**config.mk**
```make
export PLATFORM = asap7
export DESIGN_NAME = result_return
export DESIGN_NICKNAME = d
export VERILOG_FILES = /design/src/rtl/bp_return_pkg.sv /design/src/rtl/pin_sync.sv /design/src/rtl/result_return.sv
export SDC_FILE = /design/constraint.sdc
export NUM_CORES = 1
export LEC_CHECK = 0
export ABC_AREA = 1
export BUFFER_PORTS_ARGS = -buffer_cell BUFx4_ASAP7_75t_R
export CELL_PAD_IN_SITES_DETAIL_PLACEMENT = 1
export CELL_PAD_IN_SITES_GLOBAL_PLACEMENT = 2
export CORE_MARGIN = 2.5
export CORE_UTILIZATION = 36
export CORNER = BC
export CTS_CLUSTER_SIZE = 10
export DETAILED_ROUTE_END_ITERATION = 16
export PLACE_DENSITY_LB_ADDON = 0.1
export SLEW_MARGIN = 20
export SYNTH_ARGS = -nofsm -noshare
export SYNTH_HDL_FRONTEND = slang
export SYNTH_SLANG_ARGS = --single-unit
```
**constraint.sdc**
```tcl
# times in ps, capacitances in fF
create_clock -name clock -period 470 [get_ports clock]
set_input_delay 47 -clock clock [delete_from_list [all_inputs] [get_ports clock]]
set_output_delay 47 -clock clock [all_outputs]
set_load 1 [all_outputs]
```
**src/rtl/bp_return_pkg.sv**
```systemverilog
// Shared return-path definitions: word tags, source indices and overflow report layout.
// The dispatcher imports the same tags so both directions share one word format.
package bp_return_pkg;

   localparam logic [7:0] TAG_SPI = 8'h00;
   localparam logic [7:0] TAG_AUX = 8'h01;
   localparam logic [7:0] TAG_EVT = 8'h02;
   localparam logic [7:0] TAG_OVF = 8'hFE;

   // Source indices double as the bit positions in the overflow report payload.
   localparam int unsigned SRC_SPI = 0;
   localparam int unsigned SRC_AUX = 1;
   localparam int unsigned SRC_EVT = 2;
   localparam int unsigned NUM_SRC = 3;

   typedef enum logic [2:0] {
      WIN_NONE,
      WIN_OVF,
      WIN_SPI,
      WIN_AUX,
      WIN_EVT
   } winner_e;

   function automatic logic [15:0] make_word(input logic [7:0] tag, input logic [7:0] data);
      return {tag, data};
   endfunction

   function automatic logic [7:0] ovf_payload(input logic [NUM_SRC-1:0] ovf);
      return {5'b0, ovf};
   endfunction

endpackage

```
**src/rtl/pin_sync.sv**
```systemverilog
// Two-flop synchronizer for asynchronous input pins, synchronous active-high reset to 0.
module pin_sync #(
   parameter int unsigned WIDTH = 1
) (
   input  logic             clock,
   input  logic             reset,
   input  logic [WIDTH-1:0] d,
   output logic [WIDTH-1:0] q
);

   logic [WIDTH-1:0] meta_q, meta_d;
   logic [WIDTH-1:0] sync_q, sync_d;

   always_comb begin
      meta_d = d;
      sync_d = meta_q;
   end

   always_ff @(posedge clock) begin
      if (reset) begin
         meta_q <= '0;
         sync_q <= '0;
      end else begin
         meta_q <= meta_d;
         sync_q <= sync_d;
      end
   end

   assign q = sync_q;

endmodule

```
**src/rtl/result_return.sv**
```systemverilog
// Collects single-cycle result pulses into per-source holding registers and arbitrates
// them into tagged 16-bit words for the host-bound output FIFO, reporting drops in-band.
module result_return
   import bp_return_pkg::*;
(
   input  logic        clock,
   input  logic        reset,
   input  logic        spi_rx_valid,
   input  logic [7:0]  spi_rx_data,
   input  logic        aux_sample_req,
   input  logic        bp_aux_in,
   input  logic        evt_valid,
   input  logic [7:0]  evt_code,
   input  logic        out_fifo_in_full,
   output logic        out_fifo_in_push,
   output logic [15:0] out_fifo_in_data,
   output logic        busy,
   output logic        overflow_seen
);

   logic                          aux_sync;

   logic [NUM_SRC-1:0]            valid_q, valid_d;
   logic [NUM_SRC-1:0][7:0]       data_q, data_d;
   logic [NUM_SRC-1:0]            ovf_q, ovf_d;
   logic                          overflow_seen_q, overflow_seen_d;

   logic [NUM_SRC-1:0]            pulse;
   logic [NUM_SRC-1:0][7:0]       payload;
   logic [NUM_SRC-1:0]            drain;
   logic [NUM_SRC-1:0]            new_ovf;
   logic                          drain_ovf;
   logic                          push;
   logic [15:0]                   word;
   winner_e                       winner;

   pin_sync #(
      .WIDTH(1)
   ) u_aux_sync (
      .clock (clock),
      .reset (reset),
      .d     (bp_aux_in),
      .q     (aux_sync)
   );

   always_comb begin
      pulse            = '0;
      payload          = '0;
      pulse[SRC_SPI]   = spi_rx_valid;
      payload[SRC_SPI] = spi_rx_data;
      pulse[SRC_AUX]   = aux_sample_req;
      payload[SRC_AUX] = {7'b0, aux_sync};
      pulse[SRC_EVT]   = evt_valid;
      payload[SRC_EVT] = evt_code;
   end

   // Fixed priority: pending overflow report first, then SPI, AUX, EVT.
   always_comb begin
      winner = WIN_NONE;
      if (|ovf_q)
         winner = WIN_OVF;
      else if (valid_q[SRC_SPI])
         winner = WIN_SPI;
      else if (valid_q[SRC_AUX])
         winner = WIN_AUX;
      else if (valid_q[SRC_EVT])
         winner = WIN_EVT;
   end

   always_comb begin
      word = '0;
      case (winner)
         WIN_OVF: word = make_word(TAG_OVF, ovf_payload(ovf_q));
         WIN_SPI: word = make_word(TAG_SPI, data_q[SRC_SPI]);
         WIN_AUX: word = make_word(TAG_AUX, data_q[SRC_AUX]);
         WIN_EVT: word = make_word(TAG_EVT, data_q[SRC_EVT]);
         default: word = '0;
      endcase
   end

   always_comb begin
      push           = (winner != WIN_NONE) && !out_fifo_in_full;
      drain          = '0;
      drain[SRC_SPI] = push && (winner == WIN_SPI);
      drain[SRC_AUX] = push && (winner == WIN_AUX);
      drain[SRC_EVT] = push && (winner == WIN_EVT);
      drain_ovf      = push && (winner == WIN_OVF);
   end

   // A pulse is accepted if the register is empty or being drained this cycle;
   // otherwise it is dropped, the held payload is kept and the drop is flagged.
   always_comb begin
      valid_d = valid_q;
      data_d  = data_q;
      new_ovf = '0;
      for (int unsigned i = 0; i < NUM_SRC; i++) begin
         if (drain[i])
            valid_d[i] = 1'b0;
         if (pulse[i]) begin
            if (!valid_q[i] || drain[i]) begin
               valid_d[i] = 1'b1;
               data_d[i]  = payload[i];
            end else begin
               new_ovf[i] = 1'b1;
            end
         end
      end
      ovf_d           = (drain_ovf ? '0 : ovf_q) | new_ovf;
      overflow_seen_d = overflow_seen_q | (|new_ovf);
   end

   always_ff @(posedge clock) begin
      if (reset) begin
         valid_q         <= '0;
         data_q          <= '0;
         ovf_q           <= '0;
         overflow_seen_q <= 1'b0;
      end else begin
         valid_q         <= valid_d;
         data_q          <= data_d;
         ovf_q           <= ovf_d;
         overflow_seen_q <= overflow_seen_d;
      end
   end

   assign out_fifo_in_push = push;
   assign out_fifo_in_data = word;
   assign busy             = (|valid_q) | (|ovf_q);
   assign overflow_seen    = overflow_seen_q;

endmodule

```
---- Word-level counts from Yosys, hierarchy flattened ----
Cells that the tools add are included.
storage, ports and cells
  input bits .............................. 23
  flip-flop bits (word level) ............. 26
operators by class
  bitwise operators ....................... 3
  mux-type cells .......................... 21
  equality and inequality tests ........... 4
  reductions and logical operators ........ 19
operators with widths
  kind                                                             count
  16-bit case mux with 4 select lines                              1
  1-bit 2-to-1 mux                                                 15
  3-bit 2-to-1 mux                                                 5
  3-bit OR reduction                                               3
  3-bit by 2-bit == test with 1-bit output, second input constant  2
  2-bit AND reduction                                              3
  1-bit logical AND                                                5
  1-bit logical NOT                                                4
  3-bit by 1-bit == test with 1-bit output, second input constant  1
  3-bit == test, second input constant                             1
  1-bit logical OR                                                 3
  3-bit OR                                                         1
  3-bit nonzero test                                               1
  1-bit OR                                                         2

---- Longest topological paths before layout ----
Gate-level depths: netlist of the first run.
  depth in word-level cells ............... 12
  gate-level depth with buffers ........... 8
  depth with buffers taken out ............ 7

---- Hierarchy ----
From an unflattened synthesis of the first run, not the netlist that was laid out.
second synthesis, totals
  cell total of the unflattened synthesis .. 154
  area total of the unflattened synthesis .. 20.908 sq um
by module, submodules not included
  module         times used  cells an instance  area an instance (sq um)  seq. area each (sq um)
  result_return  1           148                19.931                    6.998
  pin_sync       1           6                  0.977                     0.583

---- Worst setup path after synthesis of the first run ----
Ideal clock, no wire load.
  path type ............................... flip-flop to output port
  start point ............................. reg ovf_q[0]
  end point ............................... out out_fifo_in_data[0]
  buffers on the path ..................... 0
  required time ........................... 423.0 ps
  slack ................................... 274.2 ps
  cell stages (with the launch flop) ...... 6
  data arrival time ....................... 148.8 ps
  cell sequence ........................... DFFHQNx1 > NAND3x2 > NOR2x1 > INVx1 > OA21x2 > NAND2x1
on the way
  longest elaborated chain between the ends .. 4
  elaborated cells between the ends (all ways) .. 7
ends and longest elaborated chain
  item                                     line                  source
  start, declared                          result_return.sv:25   logic [NUM_SRC-1:0] ovf_q, ovf_d;
  start signal, assigned                   result_return.sv:121  ovf_q <= ovf_d;
  3-bit OR reduction                       result_return.sv:60   if (|ovf_q)
  3-bit 2-to-1 mux                         result_return.sv:60
  3-bit == test (tied with other cells)    result_return.sv:72   case (winner)
  16-bit case mux with 4 select lines (*)  result_return.sv:72
  end, declared                            result_return.sv:16   output logic [15:0] out_fifo_in_data,
Every way passes the cells marked *; elsewhere a longest branch is shown, timed or not.

---- Worst setup path after layout of the first run ----
Same ends and word-level chain as after synthesis.

==> results of run 1 <==
## state kept, by name (all words and copies together) (netlist names)
signal and cells:
data_q 17, ovf_q 3, u_aux_sync.q 1, overflow_seen 1, u_aux_sync.meta_q 1, valid_q 3
## cell type report
class | instances | area [um^2] | share of cell area, %
Timing Repair Buffer | 41 | 4.18 | 16.3
Tap cell | 54 | 1.57 | 6.14
Clock buffer | 4 | 0.335 | 1.31
Inverter | 22 | 0.977 | 3.81
Sequential cell | 26 | 7.58 | 29.5
Multi-Input combinational cell | 92 | 11.0 | 42.9
## metal layers
layer / share of wire, % / global-route usage [%] / vias to the layer above
M7: 0 / 0 / -
M6: 0 / 0 / 0
M5: 6.1 / 1.68 / 2
M4: 9.7 / 2.31 / 27
M3: 45 / 6.89 / 55
M2: 39 / 7.27 / 748
M1: - / - / 564
## how the worst max path moves through the flow
| stage | slack, ps | depth (start not counted) | endpoint |
|---|---|---|---|
| after global placement | 251 | 6 | out_fifo_in_data[0] |
| after floorplan | 274 | 5 | out_fifo_in_data[0] |
| after detailed placement | 248 | 6 | out_fifo_in_data[0] |
| after global routing | 195 | 6 | out_fifo_in_data[0] |
| after CTS | 201 | 6 | out_fifo_in_data[0] |
| final | 203 | 6 | out_fifo_in_data[0] |
## synthesized netlist by cell type (all sizes together)
cell / n / share of area [%]
DFFHQN: 26 / 37
AOI21: 24 / 14
INV: 22 / 4.7
OAI21: 20 / 11
BUF: 12 / 5.1
NOR2: 12 / 5.7
NAND3: 11 / 9.2
NAND2: 8 / 4.0
OA21: 6 / 3.0
OAI22: 5 / 3.5
AND2: 3 / 1.3
AO221: 1 / 0.71
AOI22: 1 / 0.71
OR4: 1 / 0.50
## metrics by stage
| step | hold WS (ps) | instances | utilization (%) | area, um^2 | total power, mW |
|---|---|---|---|---|---|
| floorplan | 32.6 | 152 | - | 20.6 | 0.136 |
| global placement | 36.5 | 235 | 46.3 | 25.3 | 0.154 |
| detailed placement | 35.8 | 235 | 46.3 | 25.3 | 0.155 |
| CTS | 23.5 | 239 | 46.9 | 25.7 | 0.193 |
| global route | 22.6 | 239 | 46.9 | 25.7 | 0.198 |
| finish | 23.9 | 239 | 46.9 | 25.7 | 0.191 |
## power by group
part           switching (mW)  internal, mW  total, mW
logic                  0.0294        0.0259     0.0552
clock network          0.0270        0.0139     0.0409
registers             0.00556        0.0898     0.0954
total                  0.0619         0.130      0.191
## cell families (layout without fill, tap and decap cells)
group / Yosys count / after routing / share of synthesized area, %
compound gates: 57 / 57 / 32.8
simple gates: 35 / 35 / 20.6
buf+inv: 34 / 67 / 9.83
flops: 26 / 26 / 36.8
==> results_dict.tcl, run 1 <==
set metrics [dict create \
    final_common_cell "BUFx4" \
    max_slew_margin_pct 62.2 \
    die_w_um 12.6 \
    drv_slew 0 \
    postRouteAntennaNets 0 \
    hold_viol 0 \
    setup_ws_ps 203 \
    clk_path_buf_depth 2 \
    drv_cap 0 \
    ios 42 \
    crit_buf_inv 2 \
    cts_buffers 3 \
    startpoint_type "register" \
    num_vias 1396 \
    min_period_ps 267 \
    wl_m2_um 187 \
    grt-ovfl-total 0 \
    io_buffers 41 \
    ys_seq_area_share_pct 36.8 \
    ir_drop_mv 1.66 \
    critPathTopFamily "flip-flops" \
    cts_tree "built" \
    tns_ps 0 \
    critPathMaxFanout 10 \
    path_class "reg2out" \
    drt_iter0_drc 13 \
    clockRootBuffer "BUFx2" \
    worstSetupStartpoint "ovf_q[0]$_SDFF_PP0_" \
    synth_cells 152 \
    via_per_inst 5.84 \
    power_density_nw_per_um2 7460 \
    h-tree-depth 1 \
    hold_path_depth 2 \
    syn_area_um2 20.6 \
    setup_viol 0 \
    grt_pass1_wl_um 753 \
    worstPathCellList "NAND3x2, NOR2x1, INVx1, OA21x2, NAND2x1, BUFx4" \
    final_cell_mix "BUFx4 (41), DFFHQNx1 (26), AOI21x1 (24)" \
    cts_setup_buffers 0 \
    post-place-ws_ps 248 \
    outcome "finished, final reports clean" \
    wl_um 475 \
    fmax_mhz 3740 \
    hpwl_um 399 \
    rr_endpoint "ovf_q[2]$_SDFF_PP0_" \
    cp_slowest_stage_delay_ps 57 \
    rows 27 \
    diodes 0 \
    r2r_cells 6 \
    chipHeight_um 12.6 \
    drc 0 \
    nNetsFinal 209 \
    coreArea_um2 54.7 \
    rsz0062_at_grt "no" \
    post_cts_resized 0 \
    worstPathRequired_ps 423 \
    clock_sinks 26 \
    die_area_um2 158 \
    ctsHoldBuffers 0 \
    reg2reg_from "ovf_q[2]$_SDFF_PP0_" \
    nFillCells 365 \
    cp.arrival_ps 220 \
    area.growth.synth_to_final_pct 24.5 \
    yosysWarnings 1 \
    avgSynthCellArea_um2 0.136 \
    routabilityCongestion 0.521 \
    p_leak_nw 14.1 \
    reg2reg_slack_ps 268 \
    wl_m3_um 212 \
    slowest_stage "DFFHQNx1" \
    track_usage_pct 3.70 \
    synth_nets 175 \
    hp-start "bp_aux_in" \
    synth_cell_type_count 20 \
    dr_wl_m4_um 46 \
    critPathCaptureType "primary output" \
    fin_crit_sh_pct 56.8 \
    drt_pre_antenna_iters 2 \
    drive_gt1_share_pct 32.4 \
    wl_per_cell_um 1.99 \
    ys_ff_latch 26 \
    finClkSkew_ps 3.07 \
    grt_pass1_vias 1452 \
    clk_pin_slew_ps 33 \
    clk-insertion-delay-late_ps 38 \
    grt_max_degree 17 \
    min_path_type "in2reg" \
    initial_utilization_pct 37.7 \
    whs_endpoint "u_aux_sync.meta_q$_SDFF_PP0_" \
    worst_pin_slew_ps 121 \
]
Note: power is estimated with default switching activity, not from simulation.
==> run 2, diff against run 1 <==
--- a/config.mk
+++ b/config.mk
@@ -10,7 +10,7 @@
 export CELL_PAD_IN_SITES_DETAIL_PLACEMENT = 1
 export CELL_PAD_IN_SITES_GLOBAL_PLACEMENT = 2
 export CORE_MARGIN = 2.5
-export CORE_UTILIZATION = 36
+export CORE_UTILIZATION = 30
 export CORNER = BC
 export CTS_CLUSTER_SIZE = 10
 export DETAILED_ROUTE_END_ITERATION = 16
==> constraint.sdc (replaced) <==
# times in ps, capacitances in fF
create_clock -name clock -period 240 [get_ports clock]
set_input_delay 24 -clock clock [delete_from_list [all_inputs] [get_ports clock]]
set_output_delay 24 -clock clock [all_outputs]
set_load 1 [all_outputs]
==> run 2 against run 1 <==
  * Clock skew increased by 0.41 ps
  * Register-to-register slack got worse by 230 ps
  * Routed wire length decreased by 1.1%
  * Total power increased by 92%
  * Count of clock-buffer cells in the layout decreased by 1
==> results_dict.tcl, run 2 (synthesized netlist as in run 1, its figures left out) <==
set metrics [dict create \
    outcome "finished, final reports clean" \
    die_w_um 13.3 \
    clock_power_share_pct 19.6 \
    rr_endpoint "ovf_q[2]$_SDFF_PP0_" \
    clockRootBuffer "BUFx2" \
    p_comb_share_pct 29.7 \
    drive_gt1_share_pct 34.8 \
    drt_iter0_drc 31 \
    switching_share_pct 32.9 \
    coreArea_um2 64.3 \
    h-tree-depth 1 \
    cts_buffers 3 \
    finClkSkew_ps 3.48 \
    grt_max_degree 17 \
    wl_per_cell_um 1.92 \
    area.growth.synth_to_final_pct 25.8 \
    clk-insertion-delay-late_ps 38 \
    p_leak_nw 14.4 \
    rsz0062_at_grt "no" \
    path_class "reg2out" \
    clk_pin_slew_ps 34 \
    cts_tree "built" \
    clock_sinks 26 \
    worst_pin_slew_ps 115 \
    final_common_cell "BUFx4" \
    num_vias 1355 \
    power_switching_mw 0.121 \
    min_path_type "in2reg" \
    io_buffers 41 \
    fmax_mhz 4320 \
    critPathCaptureType "primary output" \
    p_int_mw 0.247 \
    track_usage_pct 3.30 \
    wl_m2_um 180 \
    reg2reg_from "ovf_q[0]$_SDFF_PP0_" \
    dr_wl_m4_um 58 \
    diodes 0 \
    regMostFlops "data_q" \
    r2r_cells 6 \
    p_seq_share_pct 50.8 \
    power_density_nw_per_um2 14200 \
    max_slew_margin_pct 64.0 \
    nNetsFinal 211 \
    ir_drop_mv 3.30 \
    drv_slew 0 \
    drt_pre_antenna_iters 4 \
    ios 42 \
    fin_crit_sh_pct 96.5 \
    grt_pass1_wl_um 745 \
    cp.arrival_ps 208 \
    grt-ovfl-total 0 \
    startpoint_type "register" \
    chipHeight_um 13.3 \
    die_area_um2 177 \
    via_per_inst 5.53 \
    clk_path_buf_depth 2 \
    critPathMaxFanout 7 \
    min_period_ps 232 \
    reg_top3 "data_q (17), ovf_q (3), valid_q (3)" \
    grt_pass1_vias 1447 \
    wl_um 470 \
    crit_end "out_fifo_in_data[2]" \
    drv_cap 0 \
    hpwl_um 405 \
    worstSetupStartpoint "ovf_q[0]$_SDFF_PP0_" \
    final_cell_mix "BUFx4 (41), AOI21x1 (24), DFFHQNx1 (24)" \
    drc 0 \
    hold_viol 0 \
    setup_viol 0 \
    wl_m3_um 197 \
    routabilityCongestion 0.540 \
    worstPathRequired_ps 216 \
    postRouteAntennaNets 0 \
    tns_ps 0 \
    whs_ps 1.93 \
    initial_utilization_pct 32.1 \
    rows 29 \
    reg2reg_slack_ps 42 \
    largest_register_ffs 17 \
]
run 2: worst max-delay path: stages (launching register included):
cell	delay, ps
DFFHQNx2	58
NAND2x1	20
NOR2x2	16
NAND2x2	23
OA21x2	23
OAI21x1	8
BUFx4	20
run 2: worst min path at each step:
| stage | start | end | slack, ps | depth (start not counted) |
|---|---|---|---|---|
| 5_1_grt | spi_rx_data[3] | data_q[3]$_SDFFE_PP0P_ | 0.7 | 3 |
| 3_3_place_gp | u_aux_sync.meta_q$_SDFF_PP0_ | u_aux_sync.q$_SDFF_PP0_ | 34 | 1 |
| 6_report | spi_rx_data[1] | data_q[1]$_SDFFE_PP0P_ | 2 | 3 |
| 2_1_floorplan | bp_aux_in | u_aux_sync.meta_q$_SDFF_PP0_ | 26 | 1 |
| 3_5_place_dp | u_aux_sync.meta_q$_SDFF_PP0_ | u_aux_sync.q$_SDFF_PP0_ | 34 | 1 |
| 4_1_cts | spi_rx_data[5] | data_q[5]$_SDFFE_PP0P_ | 1 | 3 |
run 2: layout make-up:
cell class	count	area (um^2)
clock buffers	3	0.219
well taps	58	1.69
fillers	392	38.3
multi-input cells	92	11.0
clock inverters	1	0.0729
repair buffers	43	4.34
flip-flops and latches	26	7.61
inverters	22	0.991
run 2: layer usage:
layer	GRT usage [%]	vias up	part of all wire, %
M2	6.42	715	38
M4	2.44	20	12
M1	-	568	-
M7	0	-	0
M5	1.60	0	7.2
M6	0	0	0
M3	5.84	52	42
run 2: power by group through the flow:
stage	registers, mW	clock network [mW]	logic [mW]
floorplan	0.191	0	0.0751
finish	0.187	0.0721	0.109
global placement	0.193	0	0.109
CTS	0.187	0.0744	0.111
global route	0.188	0.0776	0.115
detailed placement	0.193	0	0.110
run 2: metrics by stage:
stage	total power [mW]	util (%)	setup slack, ps	cell area (um^2)	instances
2_1_floorplan	0.266	-	61.3	20.6	152
3_3_place_gp	0.302	39.6	38.8	25.4	239
3_5_place_dp	0.303	39.6	37.2	25.4	239
4_1_cts	0.373	40.2	5.95	25.9	244
5_1_grt	0.381	40.4	0.792	25.9	245
6_report	0.368	40.4	8.47	25.9	245
run 2: repair_timing:
action | 4_1_cts | 5_1_grt
hold buffers | 1 | 0
resized for setup | 3 | 0
hold endpoints to repair | 1 | 0
setup buffers | 0 | 1
setup endpoints to repair | 1 | 1
==> run 3, diff against run 2 <==
--- a/config.mk
+++ b/config.mk
@@ -10,7 +10,7 @@
 export CELL_PAD_IN_SITES_DETAIL_PLACEMENT = 1
 export CELL_PAD_IN_SITES_GLOBAL_PLACEMENT = 2
 export CORE_MARGIN = 2.5
-export CORE_UTILIZATION = 30
+export CORE_UTILIZATION = 31
 export CORNER = BC
 export CTS_CLUSTER_SIZE = 10
 export DETAILED_ROUTE_END_ITERATION = 16
@@ -18,4 +18,6 @@
 export SLEW_MARGIN = 20
 export SYNTH_ARGS = -nofsm -noshare
 export SYNTH_HDL_FRONTEND = slang
+export SYNTH_HIERARCHICAL = 1
+export SYNTH_MINIMUM_KEEP_SIZE = 0
 export SYNTH_SLANG_ARGS = --single-unit
==> run 3 against run 2 <==
  * Routed wire length rose by 4.0%
  * Clock power rose by 9.3%
  * Hold slack improved by 0.74 ps
  * Core utilization rose by 1.3 points
  * Sequential share of layout area fell by 0.76 points
  * Global-route usage rose by 0.18 points
  * Cell count rose by 2.4%
  * Worst setup slack improved by 0.43 ps
  * Register-to-register slack got worse by 4 ps
  * Largest cell class unchanged
==> results_dict.tcl, run 3 <==
set metrics [dict create \
    wl_m2_um 184 \
    rsz0062_at_grt "no" \
    cts_tree "built" \
    die_area_um2 175 \
    die_w_um 13.2 \
    syn_area_um2 20.9 \
    hpwl_um 410 \
    drv_slew 0 \
    crit_buf_inv 1 \
    p_int_mw 0.257 \
    synth_commonest_cells "DFFHQNx1 (26), AOI21x1 (25), INVx1 (23), OAI21x1 (20), NAND3x1 (10)" \
    final_cell_mix "BUFx4 (41), AOI21x1 (25), DFFHQNx1 (24)" \
    finClkSkew_ps 2.99 \
    critPathCaptureType "primary output" \
    wl_m3_um 207 \
    cp.arrival_ps 207 \
    clk-insertion-delay-late_ps 38 \
    fin_crit_sh_pct 96.3 \
    chipHeight_um 13.2 \
    worstPathRequired_ps 216 \
    setup_viol 0 \
    ir_drop_mv 2.62 \
    yosysWarnings 33 \
    whs_ps 2.66 \
    final_common_cell "BUFx4" \
    worst_path_most_repeated_cell "NAND2x2" \
    rows 29 \
    regArea_um2 7.61 \
    grt-ovfl-total 0 \
    min_period_ps 231 \
    initial_utilization_pct 32.7 \
    path_class "reg2out" \
    io_buffers 41 \
    whs_endpoint "data_q[1]$_SDFFE_PP0P_" \
    async_flop_share_pct 0 \
    fmax_mhz 4330 \
    design_area_um2 26.6 \
    grt_pass1_wl_um 768 \
    routabilityCongestion 0.525 \
    coreArea_um2 63.8 \
    synthTopCellsByArea "DFFHQNx1 (36%), AOI21x1 (14%), OAI21x1 (11%)" \
    avgSynthCellArea_um2 0.136 \
    reg2reg_slack_ps 38 \
    worst_pin_slew_ps 101 \
    area.growth.synth_to_final_pct 27.3 \
    top_layer "M5" \
    critPathTopFamily "flip-flops" \
    wl_um 489 \
    rr_endpoint "data_q[3]$_SDFFE_PP0P_" \
    p_comb_share_pct 29.9 \
    regMostFlops "data_q" \
    diodes 0 \
    clockRootBuffer "BUFx2" \
    ys_ff_latch 26 \
    startpoint_type "register" \
    ios 42 \
    hp-start "spi_rx_data[1]" \
    power_mw 0.379 \
    p_leak_nw 14.8 \
    track_usage_pct 3.47 \
    clock_power_share_pct 20.8 \
    critPathMaxFanout 7 \
    clk_path_buf_depth 2 \
    postRouteAntennaNets 0 \
    wl_per_cell_um 1.95 \
    synth_top_area_share_pct 36.3 \
    tns_ps 0 \
    worstPathCellList "NAND2x2, NOR2x2, NAND2x2, OA21x2, OAI21x1, BUFx4" \
    drt_iter0_drc 43 \
    reg_top3 "data_q (17), ovf_q (3), valid_q (3)" \
    clock_sinks 26 \
    post-route-util_pct 41.7 \
    synth_nets 177 \
    h-tree-depth 1 \
    outcome "finished, final reports clean" \
    clk_pin_slew_ps 33 \
    r2r_cells 7 \
    p_seq_share_pct 49.3 \
    synth_cell_type_count 20 \
    synthMostInstantiatedCell "DFFHQNx1" \
    nNetsFinal 217 \
    reg2reg_from "ovf_q[0]$_SDFF_PP0_" \
    ys_seq_area_share_pct 36.3 \
    largest_register_ffs 17 \
    yosys.area.top_type "DFFHQNx1" \
    cts_buffers 3 \
    slowest_stage "DFFHQNx2" \
    post_dp_cell_area_um2 25.7 \
    drc 0 \
    power_switching_mw 0.122 \
    nFillCells 398 \
    num_vias 1408 \
    synth_cells 154 \
    power_density_nw_per_um2 14200 \
    multi_input_area_um2 11.2 \
    drt_pre_antenna_iters 3 \
    grt_pass1_vias 1465 \
    drive_gt1_share_pct 36.3 \
    max_slew_margin_pct 68.4 \
    synth-main-ff-cell "DFFHQNx1" \
    hold_viol 0 \
    cp_slowest_stage_delay_ps 59 \
    drv_cap 0 \
    via_per_inst 5.61 \
    hold_path_depth 3 \
    min_path_type "in2reg" \
    switching_share_pct 32.2 \
    grt_max_degree 17 \
    dr_wl_m4_um 60 \
]
run 3: kinds of logic (layout without fill, tap and decap cells):
logic type	Yosys count	count (layout)	share of synthesized area [%]
compound gates	58	58	32.9
buf+inv	36	75	10.4
flops	26	26	36.3
simple gates	34	34	20.4
run 3: timing repair:
action / 4_1_cts / 5_1_grt
pin swaps: 0 / 1
endpoints found under the hold margin: 1 / 1
setup buffers: 0 / 4
gates resized for setup: 3 / 1
cloned: 0 / 0
hold buffers: 1 / 1
setup endpoints to repair: 6 / 2
run 3: metal layers:
metal | vias up | track usage [%]
M1 | 581 | -
M2 | 736 | 6.92
M3 | 66 | 5.85
M4 | 25 | 2.51
M5 | 0 | 1.94
M6 | 0 | 0
M7 | - | 0
run 3: worst reg2reg max path: stages, from the launching register on:
cell and delay (ps):
DFFHQNx2 58, NAND3x2 22, BUFx6f 16, BUFx3 14, OAI21x1 15, NAND2x2 38
OAI21x1 17, AOI21x1 12
run 3: worst max-delay path by stage:
stage / from / depth (start not counted) / slack, ps / end
after floorplan: ovf_q[0]$_SDFF_PP0_ / 4 / 58 / valid_q[2]$_SDFF_PP0_
after global placement: ovf_q[0]$_SDFF_PP0_ / 6 / 38 / out_fifo_in_data[0]
after detailed placement: ovf_q[0]$_SDFF_PP0_ / 6 / 33 / out_fifo_in_data[0]
after CTS: ovf_q[0]$_SDFF_PP0_ / 6 / 4 / out_fifo_in_data[0]
after global routing: valid_q[1]$_SDFF_PP0_ / 6 / 3 / out_fifo_in_data[2]
final: ovf_q[2]$_SDFF_PP0_ / 6 / 9 / out_fifo_in_data[2]
run 3: metrics by stage:
stage | std cells | setup slack (ps)
6_report | 251 | 8.90
2_1_floorplan | 154 | 58.3
3_5_place_dp | 241 | 32.6
3_3_place_gp | 241 | 38.3
4_1_cts | 246 | 4.34
5_1_grt | 251 | 2.52
run 3: layout make-up:
type                       count  area share [%]
multi-input combinational     92            41.9
sequential                    26            28.6
timing repair buffer          47            17.8
tap                           58            6.35
inverter                      24            4.11
clock buffer                   4            1.26
run 3: power by group through the flow:
stage	clock network, mW	registers [mW]	logic [mW]
2_1_floorplan	0	0.190	0.0742
3_3_place_gp	0	0.193	0.108
3_5_place_dp	0	0.193	0.109
4_1_cts	0.0802	0.187	0.110
5_1_grt	0.0845	0.188	0.119
6_report	0.0788	0.187	0.113
